--- src/rtl/minibus_slave_regfile.sv ---
`default_nettype none
// ============================================================================
//  Module      : minibus_slave_regfile
//  Description : Parametrised Mini-Bus slave register bank. Each 32-bit
//                register is either read/write, read-only (returns hw_in),
//                or write-1-to-clear sticky status with hardware set.
//                Optional wait states between accept and ack; address,
//                alignment, width and access-mode error detection.
//  Ports       : clk, rst        - clock, synchronous active-high reset
//                sel/wen/ren     - request qualifiers from the decoder/master
//                addr/width      - byte address and access size
//                wdata           - lane-aligned write data
//                ack/err/rdata   - one-cycle response
//                regs_out        - storage contents (RO entries read as 0)
//                hw_in/hw_set    - status inputs / sticky-set pulses
//                wr_pulse        - per-register write strobe
//  Revision    : 1.0 - initial release
// ============================================================================
module minibus_slave_regfile #(
    parameter int                        REGS_COUNT  = 4,
    parameter int                        ADDR_WIDTH  = 8,
    parameter int                        WAIT_STATES = 0,
    parameter logic [REGS_COUNT-1:0]     RO_MASK     = '0,
    parameter logic [REGS_COUNT-1:0]     W1C_MASK    = '0,
    parameter logic [REGS_COUNT*32-1:0]  RESET_VAL   = '0
) (
    input  logic                     clk,
    input  logic                     rst,
    input  logic                     sel,
    input  logic                     wen,
    input  logic                     ren,
    input  logic [ADDR_WIDTH-1:0]    addr,
    input  logic [1:0]               width,
    input  logic [31:0]              wdata,
    output logic                     ack,
    output logic                     err,
    output logic [31:0]              rdata,
    output logic [REGS_COUNT*32-1:0] regs_out,
    input  logic [REGS_COUNT*32-1:0] hw_in,
    input  logic [REGS_COUNT*32-1:0] hw_set,
    output logic [REGS_COUNT-1:0]    wr_pulse
);

    localparam int         c_IDX_W     = ADDR_WIDTH - 2;
    localparam logic [1:0] c_ST_IDLE   = 2'd0;
    localparam logic [1:0] c_ST_WAIT   = 2'd1;
    localparam logic [1:0] c_ST_RESP   = 2'd2;
    // Counter is preloaded with WAIT_STATES-1 so WAIT lasts exactly WAIT_STATES cycles.
    localparam logic [3:0] c_WAIT_LOAD = (WAIT_STATES > 0) ? 4'(WAIT_STATES - 1) : 4'd0;

    logic [1:0]               r_state;
    logic [3:0]               r_wait_cnt;
    logic                     r_err;
    logic [31:0]              r_rdata_hold;
    logic [REGS_COUNT-1:0]    r_wr_pulse;

    logic [c_IDX_W-1:0]       w_idx;
    logic [31:0]              w_idx_ext;
    logic                     w_in_range;
    logic                     w_misalign;
    logic                     w_ro_hit;
    logic                     w_err;
    logic                     w_accept;
    logic                     w_wr_ok;
    logic [31:0]              w_rd_word;
    logic [31:0]              w_lane;
    logic [31:0]              w_wsh;
    logic [REGS_COUNT*32-1:0] w_store;
    logic [REGS_COUNT-1:0]    w_hit_vec;

    assign w_idx      = addr[ADDR_WIDTH-1:2];
    assign w_idx_ext  = 32'(w_idx);
    assign w_in_range = (w_idx_ext < 32'(REGS_COUNT));
    assign w_misalign = ((width == 2'b01) && addr[0]) ||
                        ((width == 2'b10) && (addr[1:0] != 2'b00));

    // Register lookup by index; out-of-range indices fall through to zero.
    always_comb begin
        w_rd_word = '0;
        w_ro_hit  = 1'b0;
        for (int k = 0; k < REGS_COUNT; k++) begin
            if (w_idx_ext == 32'(k)) begin
                w_ro_hit  = RO_MASK[k];
                w_rd_word = RO_MASK[k] ? hw_in[k*32 +: 32] : w_store[k*32 +: 32];
            end
        end
    end

    assign w_err    = (wen && ren) || (width == 2'b11) || !w_in_range ||
                      w_misalign || (wen && w_ro_hit);
    assign w_accept = (r_state == c_ST_IDLE) && sel && (wen || ren);
    assign w_wr_ok  = w_accept && wen && !w_err;

    // Move the lane-aligned write data into its byte position and build the lane mask.
    always_comb begin
        w_lane = 32'hFFFF_FFFF;
        w_wsh  = wdata;
        case (width)
            2'b00: begin
                w_lane = 32'h0000_00FF << {addr[1:0], 3'b000};
                w_wsh  = {24'h0, wdata[7:0]} << {addr[1:0], 3'b000};
            end
            2'b01: begin
                w_lane = addr[1] ? 32'hFFFF_0000 : 32'h0000_FFFF;
                w_wsh  = addr[1] ? {wdata[15:0], 16'h0} : {16'h0, wdata[15:0]};
            end
            default: begin
                w_lane = 32'hFFFF_FFFF;
                w_wsh  = wdata;
            end
        endcase
    end

    genvar i;
    generate
        for (i = 0; i < REGS_COUNT; i++) begin : g_reg
            localparam bit c_RO  = RO_MASK[i];
            localparam bit c_W1C = W1C_MASK[i] && !RO_MASK[i];

            logic [31:0] r_reg;
            logic [31:0] w_next;
            logic        w_hit;

            assign w_hit = w_wr_ok && (w_idx_ext == 32'(i));

            // Hardware set is applied after the bus clear so a simultaneous set wins.
            always_comb begin
                w_next = r_reg;
                if (w_hit) begin
                    w_next = c_W1C ? (r_reg & ~(w_lane & w_wsh))
                                   : ((r_reg & ~w_lane) | (w_wsh & w_lane));
                end
                if (c_W1C) begin
                    w_next = w_next | hw_set[i*32 +: 32];
                end
            end

            always_ff @(posedge clk) begin
                if (rst) begin
                    r_reg <= RESET_VAL[i*32 +: 32];
                end else begin
                    r_reg <= w_next;
                end
            end

            assign w_store[i*32 +: 32]  = r_reg;
            assign regs_out[i*32 +: 32] = c_RO ? 32'h0 : r_reg;
            assign w_hit_vec[i]         = w_hit;
        end
    endgenerate

    // Transaction sequencer. Write commit and read capture happen at accept;
    // the later states only time the response.
    always_ff @(posedge clk) begin
        if (rst) begin
            r_state      <= c_ST_IDLE;
            r_wait_cnt   <= 4'd0;
            r_err        <= 1'b0;
            r_rdata_hold <= '0;
            r_wr_pulse   <= '0;
        end else begin
            r_wr_pulse <= '0;
            case (r_state)
                c_ST_IDLE: begin
                    if (w_accept) begin
                        r_err        <= w_err;
                        r_rdata_hold <= (ren && !w_err) ? w_rd_word : 32'h0;
                        r_wr_pulse   <= w_hit_vec;
                        r_wait_cnt   <= c_WAIT_LOAD;
                        r_state      <= (WAIT_STATES > 0) ? c_ST_WAIT : c_ST_RESP;
                    end
                end
                c_ST_WAIT: begin
                    if (!sel) begin
                        r_state <= c_ST_IDLE;
                    end else if (r_wait_cnt == 4'd0) begin
                        r_state <= c_ST_RESP;
                    end else begin
                        r_wait_cnt <= r_wait_cnt - 4'd1;
                    end
                end
                c_ST_RESP: begin
                    r_state <= c_ST_IDLE;
                end
                default: begin
                    r_state <= c_ST_IDLE;
                end
            endcase
        end
    end

    assign ack      = (r_state == c_ST_RESP);
    assign err      = ack && r_err;
    assign rdata    = ack ? r_rdata_hold : 32'h0;
    assign wr_pulse = r_wr_pulse;

endmodule
`default_nettype wire

--- config.mk ---
export PLATFORM = asap7
export DESIGN_NAME = minibus_slave_regfile
export DESIGN_NICKNAME = d
export VERILOG_FILES = /design/src/rtl/minibus_slave_regfile.sv
export SDC_FILE = /design/constraint.sdc
export NUM_CORES = 1
export LEC_CHECK = 0
export BUFFER_PORTS_ARGS = -buffer_cell BUFx2_ASAP7_75t_R
export CORE_MARGIN = 1
export CORE_UTILIZATION = 51
export CORNER = BC
export DETAILED_ROUTE_END_ITERATION = 8
export PLACE_DENSITY = 0.95
export SYNTH_ARGS = -nofsm -noshare
export SYNTH_HDL_FRONTEND = slang
export SYNTH_SLANG_ARGS = --single-unit
--- constraint.sdc ---
# times in ps, capacitances in fF
create_clock -name clk -period 450 [get_ports clk]
set_input_delay 90 -clock clk [delete_from_list [all_inputs] [get_ports clk]]
set_output_delay 90 -clock clk [all_outputs]
set_load 5 [all_outputs]
==> results of run 1 <==
-- synthesized netlist by cell type (2+ instances only) --
cell type,number,area (um^2)
AO221x1,8,1.17
AOI221x1,29,5.92
OR4x2,3,0.350
AO21x1,71,6.21
NAND2x2,3,0.437
BUFx2,35,2.55
BUFx3,17,1.49
AO222x2,2,0.350
OR3x1,3,0.262
AND3x1,39,3.41
OR2x2,5,0.437
OA211x2,33,3.85
NOR2x2,3,0.437
OAI22x1,96,14.0
DFFHQNx1,166,48.4
NOR2x1,35,3.06
INVx1,144,6.30
BUFx4f,2,0.233
OR5x1,2,0.233
AO22x1,16,2.10
BUFx6f,10,1.46
AND2x2,22,1.92
OA21x2,3,0.306
NAND2x1,24,2.10
AO32x1,29,3.38
OR4x1,3,0.306
AO21x2,8,0.816
AND4x1,4,0.408
-- cell usage in the layout, fill, tap and decap left out, types with 2 or more instances in the layout --
cell type,synthesis,layout
DFFHQNx1,166,166
OA211x2,33,33
AO21x2,8,8
AND3x1,39,39
OR2x2,5,5
AO32x1,29,29
NOR2x2,3,3
BUFx6f,10,2
AOI221x1,29,29
AND2x2,22,22
NAND2x2,3,4
NOR2x1,35,35
INVx1,144,143
AND4x1,4,4
BUFx10,0,16
OAI22x1,96,96
OR5x1,2,2
OR4x2,3,3
OR4x1,3,3
NAND2x1,24,23
OR3x1,3,3
INVx6,0,3
AO222x2,2,2
BUFx24,0,3
INVx5,0,3
OA21x2,3,3
AO21x1,71,71
AO22x1,16,16
AO221x1,8,8
BUFx3,17,8
INVx2,1,2
BUFx2,35,212
-- logic make-up (layout without fill, tap and decap cells) --
kind of cell | Yosys count | in the layout
AOI/OAI and AO/OA | 298 | 298
and+or+nand+nor | 150 | 150
DFF | 166 | 166
buffers and inverters | 209 | 399
-- worst paths after layout --
| check | end | slack, ps | depth (start not counted) |
|---|---|---|---|
| worst max-delay path | rdata[11] | 134 | 3 |
| worst min-delay path | g_reg[0].r_reg[30] | 36 | 1 |
| worst max register to register | g_reg[1].r_reg[6] | 160 | 5 |
| worst min register to register | g_reg[0].r_reg[30] | 36 | 1 |
-- where the power goes --
group,switching (uW),internal (uW),total [uW]
clock,251,338,589
sequential,1.54,556,558
combinational,55.4,22.9,78.3
-- metrics by stage --
| stage | setup slack, ps | util (%) | instances | instance area, um^2 |
|---|---|---|---|---|
| final | 134 | 61.7 | 1121 | 134 |
| after global routing | 126 | 61.7 | 1121 | 134 |
| after CTS | 133 | 61.7 | 1121 | 134 |
| after detailed placement | 107 | 58.6 | 1089 | 127 |
| after global placement | 108 | 58.6 | 1089 | 127 |
| after floorplan | 195 | - | 823 | 113 |
-- area by class of cell --
type	count	area (um^2)	area share, %
Multi-Input combinational cell	448	52.6	39.4
Sequential cell	166	48.4	36.3
Timing Repair Buffer	222	16.4	12.3
Inverter	145	6.37	4.77
Clock buffer	22	5.03	3.77
Tap cell	108	3.15	2.36
Clock inverter	10	1.55	1.16
-- metal layers --
metal	vias up	track usage (%)	wire, um
M1	3285	-	-
M2	4920	30.2	1070
M3	939	24.6	1410
M4	117	6.29	575
M5	0	3.19	107
M6	0	0	0
M7	-	0	0
==> results_dict.tcl, run 1 <==
set metrics [dict create \
    outcome "finished clean" \
    cts_max_level 4 \
    dieArea_um2 285 \
    tightest_slew_ps 196 \
    synth-seq-cells 166 \
    clockBufferDepth 2 \
    grt_overflow_total 0 \
    seq_area_frac_synth_pct 42.8 \
    route.detailed.drc 0 \
    syn-instance-count 823 \
    hold_path_class "register to register" \
    critical-path-max-stage-delay_ps 83 \
    grt_max_degree 90 \
    critPathSlowestCell "DFFHQNx1" \
    crit_arrival_ps 226 \
    diodes 0 \
    ir_drop_uv 3600 \
    worstSetupPathType "register to output port" \
    largest_reg_flops 128 \
    finClkSkew_ps 3.78 \
    synthArstFlopShare_pct 0 \
    final.period_utilization_pct 70.3 \
    fin_setup_tns_ps 0 \
    crit_chain "BUFx3 > NOR2x1 > BUFx2" \
    dr_total_vias 9261 \
    cp-startpoint "r_state[1]" \
    clock-root-buffer "BUFx4" \
    clk_latency_ps 65 \
    area_growth_pct 18.2 \
    fill_cells 974 \
    power_uw 1220 \
    via_per_inst 8.26 \
    ys.flop_type "DFFHQNx1" \
    drive_gt1_share_pct 33.9 \
    synthesis.nets 1126 \
    syn_area_um2 113 \
    rsz0062_at_grt "false" \
    fmax_mhz 3160 \
    max_slew_margin_pct 38.8 \
    wirelength_mm 3.16 \
    hold_violations 0 \
    fp.dieW_um 16.9 \
    r2r-start "r_state[1]" \
    coreArea_um2 217 \
    yosysWarnings 1 \
    grt_pass1_wl_mm 4.65 \
    p_leak_uw 0.0817 \
    post-cts-setup-buffer-count 0 \
    initial_core_util_pct 52.2 \
    dpl.hpwl_mm 2.28 \
    slew_viol_final 0 \
    synth_fa_ha_area_share_pct 0 \
    yosysUniqueCellTypes 36 \
    maxCapViolations 0 \
    io_buffers 212 \
    syn_area_per_cell_um2 0.137 \
    rows 54 \
    worstPathMaxFanout 13 \
    finalNetCount 1303 \
    crit_buf_inv 2 \
    cts_buffers 17 \
    cp-start-kind "register" \
    cp.required_ps 360 \
    gp_congestion 0.582 \
    cts_resized 0 \
    ctsHoldBuffers 0 \
    cts.clk_slew.worst_paths_ps 14 \
    critPathTopFamily "flip-flops" \
    cts_sinks 166 \
    synthSimpleGateAreaFrac_pct 12.4 \
    min_period_ps 316 \
    hold_slack_ps 35.8 \
    synth_comb_area_leader "compound AO/OA/AOI/OAI gates" \
    wl_per_cell_um 2.82 \
    ios 469 \
    crit_path_end_kind "output port" \
    power.density_mw_per_mm2 9170 \
    antenna_left 0 \
    grt_pass1_vias 8453 \
    synth_compound_area_share_pct 34.1 \
    synthXorXnorAreaFrac_pct 0 \
    grt_usage_pct 13.1 \
    drt_iter0_markers 194 \
    cts_tree "done" \
    die_h_um 16.9 \
    firstDrtPassIters 4 \
    hp-start "g_reg[0].r_reg[30]" \
    setup_violations 0 \
]
Power figures use the tool's default switching activity.
==> run 2: changes to the inputs <==
--- a/config.mk
+++ b/config.mk
@@ -7,10 +7,10 @@
 export LEC_CHECK = 0
 export BUFFER_PORTS_ARGS = -buffer_cell BUFx2_ASAP7_75t_R
 export CORE_MARGIN = 1
-export CORE_UTILIZATION = 51
+export CORE_UTILIZATION = 47
 export CORNER = BC
 export DETAILED_ROUTE_END_ITERATION = 8
-export PLACE_DENSITY = 0.95
+export PLACE_DENSITY = 0.93
 export SYNTH_ARGS = -nofsm -noshare
 export SYNTH_HDL_FRONTEND = slang
 export SYNTH_SLANG_ARGS = --single-unit
==> constraint.sdc (replaced) <==
# times in ps, capacitances in fF
create_clock -name clk -period 300 [get_ports clk]
set_input_delay 60 -clock clk [delete_from_list [all_inputs] [get_ports clk]]
set_output_delay 60 -clock clk [all_outputs]
set_load 5 [all_outputs]
==> run 2 against run 1 <==
Net effect: via count about the same; clock skew increased by 0.36 ps; wire length decreased by 0.51%; critical endpoint is now rdata[5].
==> results_dict.tcl, run 2 (synthesis gave the netlist of run 1 again) <==
set metrics [dict create \
    outcome "finished clean" \
    diodes 0 \
    initial_core_util_pct 47.5 \
    rows 57 \
    p_sw_uw 445 \
    grt_usage_pct 12.1 \
    m4_usage_pct 6.38 \
    grt_max_degree 42 \
    ctsHoldBuffers 0 \
    grt_pass1_vias 8296 \
    fp.dieW_um 17.5 \
    maxCapViolations 0 \
    antenna_left 0 \
    r2r_cells 6 \
    dieArea_um2 306 \
    grt_overflow_total 0 \
    wirelength_mm 3.15 \
    grt-busiest-layer "M2" \
    design_area_um2 134 \
    r2r_end "g_reg[1].r_reg[12]" \
    firstDrtPassIters 4 \
    slew_viol_final 0 \
    rrSetupSlack_ps 66 \
    hold_path_class "input port to register" \
    ir_drop_uv 4570 \
    power.density_mw_per_mm2 13700 \
    layout_commonest_cell "BUFx2" \
    hold_violations 0 \
    coreArea_um2 238 \
    route.detailed.drc 0 \
    cts_buffers 17 \
    hold_slack_ps 22.9 \
    gp_congestion 0.602 \
    worstSetupPathType "register to output port" \
    worstPathMaxFanout 19 \
    clk_latency_ps 63 \
    r2r-start "r_state[1]" \
    hold_depth 2 \
    finalNetCount 1315 \
    cts_max_level 4 \
    drive_gt1_share_pct 34.6 \
    wl_per_cell_um 2.76 \
    finClkSkew_ps 4.14 \
    fin_setup_tns_ps 0 \
    final.period_utilization_pct 82.8 \
    cp-start-kind "register" \
    area_growth_pct 18.9 \
    post_dp_cell_area_um2 128 \
    clockBufferDepth 2 \
    p_leak_uw 0.0830 \
    die_h_um 17.5 \
    fmax_mhz 4030 \
    hp-start "wdata[0]" \
    mostFrequentLayoutCells "213 x BUFx2, 166 x DFFHQNx1, 143 x INVx1" \
    clock-root-buffer "BUFx4" \
    setup_violations 0 \
    dr_total_vias 9257 \
    crit_arrival_ps 188 \
    cts_resized 0 \
    crit_path_end_kind "output port" \
    min_period_ps 248 \
    cts.clk_slew.worst_paths_ps 17 \
    hold_end "g_reg[2].r_reg[0]" \
    clockPowerShare_pct 48.1 \
    ios 469 \
    drt_iter0_markers 201 \
    cts_tree "done" \
    cp.required_ps 240 \
    post-cts-setup-buffer-count 0 \
    p_int_uw 1400 \
    dpl.hpwl_mm 2.32 \
    cts_sinks 166 \
    gr-usage-m2_pct 28.7 \
    pwr-share-comb_pct 6.6 \
    switching_share_pct 24.2 \
    max_slew_margin_pct 68.1 \
    largest_reg_flops 128 \
    grt_pass1_wl_mm 4.62 \
    m3_usage_pct 22.2 \
    via_per_inst 8.13 \
    sequentialPowerShare_pct 45.4 \
    io_buffers 212 \
    rsz0062_at_grt "false" \
    tightest_slew_ps 102 \
]
## run 2: area by class of cell
| type | count | area, um^2 |
|---|---|---|
| Clock inverter | 8 | 0.846 |
| Clock buffer | 23 | 5.31 |
| Tap cell | 114 | 3.32 |
| Fill cell | 1072 | 103 |
| Sequential cell | 166 | 48.4 |
| Timing Repair Buffer | 234 | 17.6 |
| Inverter | 145 | 6.37 |
| Multi-Input combinational cell | 448 | 52.6 |
## run 2: worst max-delay path, stage by stage, from the launching register on
cell and delay (ps):
DFFHQNx1 43, BUFx3 34, NOR2x1 17, BUFx2 23
## run 2: power groups by stage
stage	clock, uW	combinational [uW]	sequential [uW]
global placement	0	118	863
detailed placement	0	119	863
global route	906	124	834
floorplan	0	90.5	863
finish	884	121	835
CTS	880	119	836
## run 2: worst max-delay path by stage
stage / start / endpoint
finish: r_state[1] / rdata[5]
global route: r_state[1] / rdata[5]
CTS: r_state[1] / rdata[31]
detailed placement: addr[5] / g_reg[1].r_reg[4]
global placement: addr[5] / g_reg[2].r_reg[31]
floorplan: addr[5] / g_reg[3].r_reg[6]
## run 2: per-stage QoR
| step | instances | util, % | total power (uW) | setup slack (ps) |
|---|---|---|---|---|
| global route | 1138 | 56.5 | 1860 | 44.2 |
| CTS | 1138 | 56.5 | 1840 | 53.2 |
| finish | 1138 | 56.5 | 1840 | 51.6 |
| global placement | 1107 | 54.0 | 981 | 34.2 |
| detailed placement | 1107 | 54.0 | 982 | 31.9 |
| floorplan | 823 | - | 954 | 74.6 |
## run 2: routing by layer
layer | up-vias | wire (um)
M1 | 3307 | -
M2 | 4863 | 1090
M3 | 985 | 1350
M4 | 102 | 613
M5 | 0 | 98
M6 | 0 | 0
M7 | - | 0
==> run 3: changes to the inputs <==
==> constraint.sdc (replaced) <==
# times in ps, capacitances in fF
create_clock -name clk -period 230 [get_ports clk]
set_input_delay 46 -clock clk [delete_from_list [all_inputs] [get_ports clk]]
set_output_delay 46 -clock clk [all_outputs]
set_load 5 [all_outputs]
==> run 3 against run 2 <==
Net effect: clock power rose by 40%; worst setup slack got worse by 44 ps; total power rose by 36%; core utilization rose by 1.9 points; flip-flop and latch count did not move; first-iteration DRC count rose by 21%; sequential power rose by 31%; wire length rose by 2.6%; critical path type unchanged; critical endpoint is now rdata[7]; largest power group unchanged.
==> results_dict.tcl, run 3 (synthesis gave the netlist of run 1 again) <==
set metrics [dict create \
    r2r_end "g_reg[2].r_reg[2]" \
    p_leak_uw 0.0889 \
    clk_latency_ps 63 \
    hold_violations 0 \
    grt_pass1_vias 8671 \
    hold_path_class "input port to register" \
    largest_reg_flops 128 \
    worstPathMaxFanout 17 \
    ctsHoldBuffers 0 \
    crit_arrival_ps 176 \
    io_buffers 212 \
    firstDrtPassIters 4 \
    critical-path-max-stage-delay_ps 48 \
    critPathSlowestCell "DFFHQNx2" \
    hold_depth 2 \
    hp-start "wdata[3]" \
    rows 57 \
    wl_per_cell_um 2.77 \
    via_per_inst 8.04 \
    antenna_left 0 \
    gp_congestion 0.605 \
    tightest_slew_ps 76.3 \
    maxCapViolations 0 \
    dp_cells 1132 \
    grt_usage_pct 12.4 \
    wirelength_mm 3.23 \
    route.detailed.drc 0 \
    grt_pass1_wl_mm 4.76 \
    drive_gt1_share_pct 36.4 \
    grt_max_degree 48 \
    utilization_pct 58.4 \
    cts_tree "done" \
    initial_core_util_pct 47.5 \
    pre_cts_slack_ps -4.69 \
    crit_path_end_kind "output port" \
    ir_drop_uv 6520 \
    diodes 0 \
    cp.required_ps 184 \
    slew_viol_final 0 \
    r2r-start "r_state[1]" \
    setup_violations 0 \
    coreArea_um2 238 \
    worstSetupPathType "register to output port" \
    fin_setup_tns_ps 0 \
    rsz0062_at_grt "false" \
    final.period_utilization_pct 96.5 \
    crit_buf_inv 2 \
    min_period_ps 222 \
    fmax_mhz 4500 \
    dpl.hpwl_mm 2.39 \
    clock-root-buffer "BUFx4" \
    hold_slack_ps 8.24 \
    fp.dieW_um 17.5 \
    area_growth_pct 22.9 \
    cts.clk_slew.worst_paths_ps 18 \
    cts_buffers 17 \
    mostFrequentLayoutCells "213 x BUFx2, 165 x DFFHQNx1, 143 x INVx1" \
    finalNetCount 1342 \
    layout_commonest_cell "BUFx2" \
    max_slew_margin_pct 76.1 \
    finClkSkew_ps 4.17 \
    cts_max_level 4 \
    worst_slack_ps 8.01 \
    outcome "finished clean" \
    grt_overflow_total 0 \
    die_h_um 17.5 \
    drt_iter0_markers 243 \
    r2r_cells 7 \
    ios 469 \
    clockBufferDepth 2 \
    dieArea_um2 306 \
    crit_chain "BUFx10 > NOR2x1 > BUFx2" \
    cp-start-kind "register" \
    power.density_mw_per_mm2 18000 \
    critPathTopFamily "flip-flops" \
    dr_total_vias 9372 \
    stdcell_count 1166 \
    hold_end "g_reg[2].r_reg[3]" \
    rrSetupSlack_ps 15 \
    cts_sinks 166 \
]
[run 3: per-layer routing]
metal	vias up	track usage [%]	wire (um)	part of all wire, %
M3	945	23.5	1440	45
M5	2	2.44	95	2.9
M6	0	0	0	0
M1	3362	-	-	-
M2	4977	29.0	1060	33
M7	-	0	0	0
M4	86	6.06	633	20
[run 3: power by group]
part / switching [uW] / leakage (uW) / internal, uW
clock: 470 / 0.00640 / 766
combinational: 114 / 0.0551 / 58.2
sequential: 1.04 / 0.0274 / 1090
[run 3: what timing repair did]
action,4_1_cts,5_1_grt
gates cloned,0,1
setup buffers,0,1
setup endpoints to repair,33,31
gates resized for setup,6,4
[run 3: worst max path at each step]
stage / start / to / slack, ps / cells past startpoint
after global routing: r_state[1] / rdata[7] / 2 / 3
after global placement: addr[3] / g_reg[1].r_reg[2] / -2 / 7
final: r_state[1] / rdata[7] / 8 / 3
after CTS: r_state[1] / err / 0.5 / 3
after floorplan: addr[5] / g_reg[3].r_reg[6] / 19 / 8
after detailed placement: addr[3] / g_reg[1].r_reg[4] / -5 / 7
[run 3: worst reg2reg max path, stage delays in order (launching register included)]
cell and delay, ps:
DFFHQNx2 48, BUFx3 17, AND2x2 17, AND3x1 27, AND4x1 32, BUFx6f 19
NAND2x1 21, OA211x2 32
[run 3: final cells by class]
cell class	count	area, um^2
inverter	145	6.37
fill	1060	98.8
sequential	166	48.4
clock inverter	6	0.875
timing repair buffer	261	21.3
clock buffer	26	6.01
tap	114	3.32
multi-input combinational	448	52.6
[run 3: metrics by stage]
stage               cell area [um^2]  total power [uW]
floorplan                        113              1240
global placement                 132              1290
detailed placement               132              1290
CTS                              139              2490
global route                     139              2530
finish                           139              2500
